===== config.mk =====
export PLATFORM = ihp-sg13g2
export DESIGN_NAME = mr1_dbus_sram_bridge
export DESIGN_NICKNAME = d
export VERILOG_FILES = /design/src/rtl/mr1_dbus_pkg.sv /design/src/rtl/mr1_dbus_lane.sv /design/src/rtl/mr1_dbus_sram_bridge.sv
export SDC_FILE = /design/constraint.sdc
export NUM_CORES = 1
export LEC_CHECK = 0
export BUFFER_PORTS_ARGS = -buffer_cell sg13g2_buf_2
export CAP_MARGIN = 25
export CORE_ASPECT_RATIO = 0.6
export CORE_MARGIN = 20
export CORE_UTILIZATION = 30
export CTS_CLUSTER_DIAMETER = 150
export DETAILED_ROUTE_END_ITERATION = 6
export PLACE_DENSITY = 0.52
export SYNTH_ARGS = -nofsm -noshare
export SYNTH_HDL_FRONTEND = slang
export SYNTH_SLANG_ARGS = --single-unit

===== constraint.sdc =====
create_clock -name clk -period 0.9 [get_ports clk]
set_input_delay 0.045 -clock clk [delete_from_list [all_inputs] [get_ports clk]]
set_output_delay 0.045 -clock clk [all_outputs]
set_load 0.005 [all_outputs]

===== src/rtl/mr1_dbus_pkg.sv =====
// rtl/mr1_dbus_pkg.sv - MR1 data-bus size encodings and bridge FSM states
package mr1_dbus_pkg;

  localparam logic [1:0] SIZE_B = 2'd0;
  localparam logic [1:0] SIZE_H = 2'd1;
  localparam logic [1:0] SIZE_W = 2'd2;

  typedef enum logic [1:0] {
    st_idle,
    st_issue,
    st_wait,
    st_rsp
  } state_t;

endpackage


===== src/rtl/mr1_dbus_lane.sv =====
// rtl/mr1_dbus_lane.sv - byte-lane steering: byte enables, store replication, load extraction
module mr1_dbus_lane
  import mr1_dbus_pkg::*;
(
  input  logic [1:0]  size,
  input  logic [1:0]  addr_lo,
  input  logic [31:0] wdata_in,
  input  logic [31:0] rdata_in,
  output logic [3:0]  be,
  output logic [31:0] wdata_out,
  output logic [31:0] rdata_out
);

  logic [31:0] byte_shift;
  logic [31:0] half_shift;

  // Reserved size 3 falls into the word branch; half ignores addr_lo[0].
  always_comb begin
    be         = 4'b1111;
    wdata_out  = wdata_in;
    rdata_out  = rdata_in;
    byte_shift = rdata_in >> {addr_lo, 3'b000};
    half_shift = rdata_in >> {addr_lo[1], 4'b0000};
    case (size)
      SIZE_B: begin
        be        = 4'b0001 << addr_lo;
        wdata_out = {4{wdata_in[7:0]}};
        rdata_out = {24'd0, byte_shift[7:0]};
      end
      SIZE_H: begin
        be        = 4'b0011 << {addr_lo[1], 1'b0};
        wdata_out = {2{wdata_in[15:0]}};
        rdata_out = {16'd0, half_shift[15:0]};
      end
      default: begin
        be        = 4'b1111;
        wdata_out = wdata_in;
        rdata_out = rdata_in;
      end
    endcase
  end

endmodule


===== src/rtl/mr1_dbus_sram_bridge.sv =====
// rtl/mr1_dbus_sram_bridge.sv - MR1 data bus to single-port SRAM bridge; MR1_DBUS_MISALIGN_CHECK_EN adds sticky misalign_err
module mr1_dbus_sram_bridge
  import mr1_dbus_pkg::*;
#(
  parameter int SRAM_AW    = 12,
  parameter int RD_LATENCY = 1
) (
  input  logic               clk,
  input  logic               reset_n,
  input  logic               data_req_valid,
  output logic               data_req_ready,
  input  logic               data_req_wr,
  input  logic [1:0]         data_req_size,
  input  logic [31:0]        data_req_addr,
  input  logic [31:0]        data_req_data,
  output logic               data_rsp_valid,
  output logic [31:0]        data_rsp_data,
  output logic               sram_en,
  output logic               sram_wr,
  output logic [SRAM_AW-1:0] sram_addr,
  output logic [3:0]         sram_be,
  output logic [31:0]        sram_wdata,
  input  logic [31:0]        sram_rdata
`ifdef MR1_DBUS_MISALIGN_CHECK_EN
  ,
  output logic               misalign_err
`endif
);

  localparam int CW = $clog2(RD_LATENCY + 1);

  state_t             state_q, state_d;
  logic               wr_q, wr_d;
  logic [1:0]         size_q, size_d;
  logic [SRAM_AW+1:0] addr_q, addr_d;
  logic [31:0]        data_q, data_d;
  logic [CW-1:0]      cnt_q, cnt_d;
  logic [31:0]        rsp_data_q, rsp_data_d;
  logic [3:0]         lane_be;
  logic [31:0]        lane_rdata;
  logic               mis;
  logic               unused_addr_hi;

  assign unused_addr_hi = ^data_req_addr[31:SRAM_AW+2];

  mr1_dbus_lane u_lane (
    .size      (size_q),
    .addr_lo   (addr_q[1:0]),
    .wdata_in  (data_q),
    .rdata_in  (sram_rdata),
    .be        (lane_be),
    .wdata_out (sram_wdata),
    .rdata_out (lane_rdata)
  );

  // Address and write data come straight from the latched request so they hold between accesses.
  assign sram_addr     = addr_q[SRAM_AW+1:2];
  assign data_rsp_data = rsp_data_q;

`ifdef MR1_DBUS_MISALIGN_CHECK_EN
  logic err_q, err_d;

  // Half on an odd byte, or word/reserved size off a word boundary, is misaligned.
  always_comb begin
    mis   = ((size_q == SIZE_H) && addr_q[0]) || ((size_q >= SIZE_W) && (addr_q[1:0] != 2'b00));
    err_d = err_q | ((state_q == st_issue) && mis);
  end

  assign misalign_err = err_q;
`else
  assign mis = 1'b0;
`endif

  // Request/response FSM: one outstanding access, strobes only in ISSUE.
  always_comb begin
    state_d        = state_q;
    wr_d           = wr_q;
    size_d         = size_q;
    addr_d         = addr_q;
    data_d         = data_q;
    cnt_d          = cnt_q;
    rsp_data_d     = rsp_data_q;
    data_req_ready = 1'b0;
    data_rsp_valid = 1'b0;
    sram_en        = 1'b0;
    sram_wr        = 1'b0;
    sram_be        = 4'b0000;
    case (state_q)
      st_idle: begin
        data_req_ready = 1'b1;
        if (data_req_valid) begin
          wr_d    = data_req_wr;
          size_d  = data_req_size;
          addr_d  = data_req_addr[SRAM_AW+1:0];
          data_d  = data_req_data;
          state_d = st_issue;
        end
      end
      st_issue: begin
        sram_en = ~mis;
        sram_wr = wr_q & ~mis;
        sram_be = mis ? 4'b0000 : lane_be;
        if (wr_q) begin
          state_d = st_idle;
        end else begin
          cnt_d   = CW'(RD_LATENCY);
          state_d = st_wait;
        end
      end
      st_wait: begin
        // Data is valid on the cycle the counter shows 1; <= guards against a stuck zero.
        if (cnt_q <= CW'(1)) begin
          rsp_data_d = mis ? 32'd0 : lane_rdata;
          state_d    = st_rsp;
        end
        if (cnt_q != '0) begin
          cnt_d = cnt_q - CW'(1);
        end
      end
      st_rsp: begin
        data_rsp_valid = 1'b1;
        state_d        = st_idle;
      end
      default: state_d = st_idle;
    endcase
  end

  // State and request registers; reset abandons any in-flight access.
  always_ff @(posedge clk or negedge reset_n) begin
    if (!reset_n) begin
      state_q    <= st_idle;
      wr_q       <= 1'b0;
      size_q     <= 2'd0;
      addr_q     <= '0;
      data_q     <= 32'd0;
      cnt_q      <= '0;
      rsp_data_q <= 32'd0;
`ifdef MR1_DBUS_MISALIGN_CHECK_EN
      err_q      <= 1'b0;
`endif
    end else begin
      state_q    <= state_d;
      wr_q       <= wr_d;
      size_q     <= size_d;
      addr_q     <= addr_d;
      data_q     <= data_d;
      cnt_q      <= cnt_d;
      rsp_data_q <= rsp_data_d;
`ifdef MR1_DBUS_MISALIGN_CHECK_EN
      err_q      <= err_d;
`endif
    end
  end

endmodule


==> impl_metrics.json, run 1 <==
{
  "ys_ff_latch": 83,
  "end_kind": "output port",
  "clock_skew_ns": 0.00436,
  "period_share_pct": 126,
  "antenna_cells": 0,
  "netlist_area_um2": 7180,
  "status": "finished with violations",
  "synth_area_leaders": "dfrbpq_1 (57%), mux2_1 (18%), o21ai_1 (5.6%), nand2_1 (4.9%), a22oi_1 (3.6%)",
  "finalCriticalPeriod_ns": 1.13,
  "internal_power_mw": 15.3,
  "final_cells": 694,
  "p_seq_share_pct": 39.7,
  "ir_drop_v": 0.0261,
  "clk_path_buf_depth": 2,
  "power_frac_clock_pct": 19.2,
  "hold_viol": 0,
  "gp_congestion": 0.538,
  "cts.reportedPaths.clkPinSlew_ns": 0.03,
  "rsz0062_at_grt": "yes",
  "multiInputGateArea_um2": 2760,
  "drt_wl_total_mm": 22.4,
  "power_switching_share_pct": 25.9,
  "setup_violations": 54,
  "powerDensity_nw_per_um2": 1670,
  "rr_endpoint": "state_q[1]",
  "vias_per_cell": 5.59,
  "floorplan.tapcells": 0,
  "synth_top_area_share_pct": 56.7,
  "slowest_stage": "dfrbpq_2",
  "grt_max_degree": 17,
  "seq_area_um2": 4070,
  "leakage_nw": 774,
  "rows": 30,
  "io_buffers": 167,
  "r2r_cells": 10,
  "p_sw_mw": 5.36,
  "total_power_mw": 20.7,
  "core_area_um2": 22600,
  "syn_to_final_growth_pct": 72.3,
  "cts_buffers": 17,
  "die_x_um": 240,
  "ios": 186,
  "min_path_type": "in -> async",
  "crit_top_cell": "buf_8",
  "route.metal3.wl_mm": 9.38,
  "crit_type": "reg -> out",
  "track_usage_pct": 7.60,
  "route.detailed.drc": 0,
  "start_util_pct": 31.8,
  "grt_pass1_wl_mm": 32.4,
  "place_ws_ns": -0.0725,
  "layout.nets": 785,
  "cp.arrival_ns": 1.08,
  "routed.top_layer": "Metal5",
  "path_max_fanout": 8,
  "fillers": 1203,
  "ys.flop_type": "dfrbpq_1",
  "final_util_pct": 54.7,
  "overflow": 0,
  "cp_cell_sequence": "buf_8 -> buf_1 -> nor2_2 -> buf_8 -> mux2_1 -> buf_2",
  "syn-num-nets": 459,
  "synth.avg_cell_area_um2": 20.1,
  "num_vias": 3876,
  "start_kind": "register",
  "drt_iter0_markers": 145,
  "hold-worst-slack_ns": 0.0510,
  "clock-root-buffer": "buf_8",
  "cts_max_level": 4,
  "wire_per_inst_um": 32.2,
  "drv_fanout": 1,
  "metal2_length_mm": 12.3,
  "synth_warnings": 1,
  "dieArea_um2": 38300,
  "violations": "max-fanout violations, negative setup slack",
  "combPwrFrac_pct": 41.2,
  "r2r_start": "state_q[1]",
  "ys_seq_area_share_pct": 56.7,
  "clock.fmax_mhz": 885,
  "cts.sinks": 83,
  "slew_headroom_pct": 93.2,
  "rrSetupSlack_ns": -0.17,
  "synth_commonest_cells": "dfrbpq_1 (83), mux2_1 (73), nand2_1 (48)",
  "die_h_um": 160,
  "slew_violations": 0,
  "drv_cap": 0,
  "cts_tree": "built",
  "drtAntennaViolNets": 0,
  "synth.distinct_cells": 21,
  "syn_inst": 357,
  "wl_metal4_um": 667,
  "crit_required_ns": 0.85,
  "tightest_slew_ns": 0.172,
  "drive_above_1_share_pct": 39.3,
  "yosys.area.top_type": "dfrbpq_1",
  "dr.pass1.iters": 4,
  "clock_latency_ns": 0.29,
  "crit_start": "size_q[0]",
  "hpwl_mm": 16.4,
  "dp.cells": 546,
  "grt_pass1_vias": 4184,
  "finalWorstSetupSlack_ns": -0.230,
  "max_stage_delay_ns": 0.21,
  "synth_most_common_cell": "dfrbpq_1",
  "antenna_found_initial": 0
}
==> worst max path at each step <==
stage          cells past startpoint               end
6_report                           6    sram_wdata[15]
5_1_grt                            6    sram_wdata[27]
4_1_cts                            6    sram_wdata[27]
3_5_place_dp                       5  data_rsp_data[0]
3_3_place_gp                       5  data_rsp_data[4]
2_1_floorplan                      4  data_rsp_data[2]
==> flip-flops by register name, indices dropped and copies added, names as in the netlist <==
register and flops:
state_q 2, data_q 32, size_q 2, addr_q 14
data_rsp_data 32, wr_q 1
==> layer usage <==
| metal | up-vias | track usage (%) |
|---|---|---|
| Metal1 | 1969 | - |
| Metal2 | 1817 | 19.2 |
| Metal3 | 86 | 11.7 |
| Metal4 | 4 | 0.351 |
| Metal5 | - | 0 |
==> critical path, delay by kind of cell, from the launching register on <==
family	cells	cell delay [ns]
buffers and inverters	4	0.36
DFF	1	0.21
and+or+nand+nor	1	0.06
muxes	1	0.17
==> area by class of cell <==
type | instances | share of cell area, %
flip-flops and latches | 83 | 32.9
multi-input cells | 227 | 22.3
clock inverters | 13 | 0.572
clock buffers | 17 | 6.06
repair buffers | 351 | 37.9
inverters | 3 | 0.264
==> power groups by stage <==
stage          Combinational, mW  Sequential [mW]  Clock, mW
2_1_floorplan               3.47             8.01          0
3_5_place_dp                6.69             8.24          0
4_1_cts                     7.76             8.22       4.06
6_report                    8.52             8.21       3.97
3_3_place_gp                6.64             8.20          0
5_1_grt                     9.24             8.37       4.20
==> through the flow <==
stage / setup TNS, ns / cell area (um2)
floorplan: 0 / 7180
global placement: -0.0991 / 9200
detailed placement: -0.566 / 9200
CTS: -5.11 / 11800
global route: -9.60 / 12400
finish: -5.53 / 12400
==> what timing repair did <==
item                                    4_1_cts  5_1_grt
pin swaps                                    22       21
endpoints found under the setup margin       58      108
hold buffers                                 82        0
hold endpoints to repair                     82        0
resized for setup                            49       37
setup buffers                                19       18
==> logic make-up after synthesis <==
family	count (synthesis)	synth area share [%]
buf+inv	47	5.79
simple gates	75	8.44
compound gates	79	10.7
flops	83	56.7
mux	73	18.5
==> cells in the final DEF, fill, tap and decap left out <==
| master | n |
|---|---|
| buf_2 | 186 |
| dlygate4sd3_1 | 82 |
| dfrbpq_1 | 79 |
| mux2_1 | 73 |
| nand2_1 | 48 |
| o21ai_1 | 44 |
| buf_1 | 37 |
| buf_16 | 32 |
| buf_8 | 26 |
| a22oi_1 | 24 |
| inv_1 | 13 |
| and2_1 | 12 |
| a21oi_2 | 6 |
| buf_4 | 5 |
| a21oi_1 | 4 |
| dfrbpq_2 | 4 |
| nor2b_2 | 3 |
| inv_2 | 2 |
| nor2_2 | 2 |
| nand2b_2 | 2 |
| nor3_2 | 2 |
| nor2_1 | 2 |
| inv_8 | 1 |
| nand2b_1 | 1 |
| and2_2 | 1 |
| nor2b_1 | 1 |
| a221oi_1 | 1 |
| nand2_2 | 1 |
Note: power is estimated with default switching activity, not from simulation.
==> run 2, diff against run 1 <==
--- a/config.mk
+++ b/config.mk
@@ -8,7 +8,6 @@
 export BUFFER_PORTS_ARGS = -buffer_cell sg13g2_buf_2
 export CAP_MARGIN = 25
 export CORE_ASPECT_RATIO = 0.6
-export CORE_MARGIN = 20
 export CORE_UTILIZATION = 30
 export CTS_CLUSTER_DIAMETER = 150
 export DETAILED_ROUTE_END_ITERATION = 6
==> run 2 against run 1 <==
Effect of this change: the flow still finishes with violations (max-fanout violations, negative setup slack); maximum frequency grew 5.1%; critical path type unchanged; hold slack lost 0.035 ns; non-clock buffer count shrank 19; final area shrank 3.7%.
==> impl_metrics.json, run 2 (synthesis gave the netlist of run 1 again) <==
{
  "clk_path_buf_depth": 2,
  "track_usage_pct": 7.44,
  "hpwl_mm": 15.7,
  "die_h_um": 155,
  "cp.arrival_ns": 1.03,
  "setup_violations": 91,
  "ios": 186,
  "cts_tree": "built",
  "tightest_slew_ns": 0.215,
  "finalWorstSetupSlack_ns": -0.175,
  "grt_pass1_wl_mm": 30.2,
  "die_x_um": 235,
  "drtAntennaViolNets": 0,
  "overflow": 0,
  "start_util_pct": 30.8,
  "syn_to_final_growth_pct": 65.9,
  "r2r_cells": 5,
  "slew_headroom_pct": 91.4,
  "clock.fmax_mhz": 930,
  "clock-root-buffer": "buf_8",
  "rsz0062_at_grt": "yes",
  "total_power_mw": 20.0,
  "io_buffers": 167,
  "cts_buffers": 17,
  "crit_required_ns": 0.85,
  "cts_max_level": 4,
  "leakage_nw": 840,
  "dr.pass1.iters": 4,
  "path_max_fanout": 5,
  "vias_per_cell": 5.46,
  "clock_latency_ns": 0.30,
  "antenna_cells": 0,
  "dieArea_um2": 36300,
  "hold_viol": 0,
  "route.detailed.drc": 0,
  "gp_congestion": 0.489,
  "slew_violations": 0,
  "design_area_um2": 11900,
  "start_kind": "register",
  "end_kind": "output port",
  "drive_above_1_share_pct": 39.0,
  "clock_skew_ns": 0.00581,
  "cts.sinks": 83,
  "finalCriticalPeriod_ns": 1.08,
  "status": "finished with violations",
  "rr_endpoint": "data_rsp_data[1]",
  "rows": 31,
  "drv_fanout": 1,
  "antenna_found_initial": 0,
  "powerDensity_nw_per_um2": 1680,
  "crit_start": "state_q[0]",
  "route.metal3.wl_mm": 8.97,
  "violations": "max-fanout violations, negative setup slack",
  "core_area_um2": 23300,
  "wire_per_inst_um": 30.2,
  "ir_drop_v": 0.0135,
  "cts.reportedPaths.clkPinSlew_ns": 0.03,
  "period_share_pct": 119,
  "drv_cap": 0,
  "floorplan.tapcells": 0,
  "layout_commonest_cell": "buf_2",
  "r2r_start": "size_q[1]",
  "num_vias": 3688,
  "rrSetupSlack_ns": -0.07,
  "crit_type": "reg -> out",
  "layout_common_cells": "buf_2 (178), dfrbpq_1 (79), dlygate4sd3_1 (79), mux2_1 (73), nand2_1 (47)",
  "grt_pass1_vias": 4019,
  "grt_max_degree": 17,
  "placed_cell_area_um2": 9090,
  "cp-endpoint": "sram_be[1]",
  "drt_iter0_markers": 94,
  "routed.top_layer": "Metal5",
  "layout.nets": 766,
  "metal2_length_mm": 11.1,
  "min_path_type": "in -> reg",
  "drt_wl_total_mm": 20.4,
  "wl_metal4_um": 201
}
==> run 2: cell count changes in the layout (fill, tap and decap cells not counted), moves of 4 or more <==
cell / previous run / this run
a21oi_2: 6 / 10
buf_8: 26 / 18
buf_2: 186 / 178
a21oi_1: 4 / 0
buf_4: 5 / 14
buf_16: 32 / 26
==> run 2: how the worst min path moves through the flow <==
stage | depth (start not counted) | from | slack (ns) | endpoint
global route | 3 | sram_rdata[14] | 0.01 | data_rsp_data[14]
detailed placement | 3 | data_req_valid | 0.24 | state_q[0]
floorplan | 0 | reset_n | 0.14 | addr_q[0]
global placement | 3 | data_req_valid | 0.24 | state_q[0]
CTS | 3 | sram_rdata[14] | 0.002 | data_rsp_data[14]
finish | 3 | sram_rdata[14] | 0.02 | data_rsp_data[14]
==> run 2: power by group <==
group          total (mW)  internal [mW]  switching [mW]
Clock                3.95           2.70            1.25
Combinational        7.80           4.64            3.15
Sequential           8.26           7.46           0.797
Total                20.0           14.8            5.20
==> run 2: through the flow <==
| stage | util, % | setup TNS (ns) | cells | hold slack, ns | worst slack, ns |
|---|---|---|---|---|---|
| floorplan | - | 0 | 357 | 0.142 | 0.0244 |
| global placement | 38.9 | -0.290 | 548 | 0.235 | -0.0368 |
| detailed placement | 38.9 | -0.666 | 548 | 0.236 | -0.0746 |
| CTS | 49.6 | -4.20 | 672 | 0.00160 | -0.169 |
| global route | 51.0 | -12.88 | 675 | 0.0132 | -0.254 |
| finish | 51.0 | -7.06 | 675 | 0.0158 | -0.175 |
==> run 2: cell type report <==
cell class	count	area, um2
Timing Repair Buffer	332	4210
Sequential cell	83	4070
Inverter	3	39.9
Multi-Input combinational cell	227	2770
Clock buffer	17	749
Fill cell	1285	11400
Clock inverter	13	70.8
==> run 2: timing repair <==
| action | 4_1_cts | 5_1_grt |
|---|---|---|
| hold buffers | 79 | 0 |
| gates resized for setup | 44 | 24 |
| setup buffers | 15 | 5 |
| pin swaps | 16 | 18 |
| hold endpoints to repair | 81 | 0 |
| endpoints found under the setup margin | 45 | 99 |
==> run 2: routing by layer <==
layer / vias to the layer above / global-route usage (%)
Metal4: 2 / 0.0608
Metal3: 39 / 12.3
Metal5: - / 0
Metal2: 1718 / 18.0
Metal1: 1929 / -
==> run 2: worst max-delay path, cell delays in order (launching register included) <==
cell	delay (ns)
dfrbpq_1	0.17
buf_2	0.09
buf_8	0.07
nand2b_1	0.08
buf_8	0.10
nor3_2	0.11
buf_2	0.10
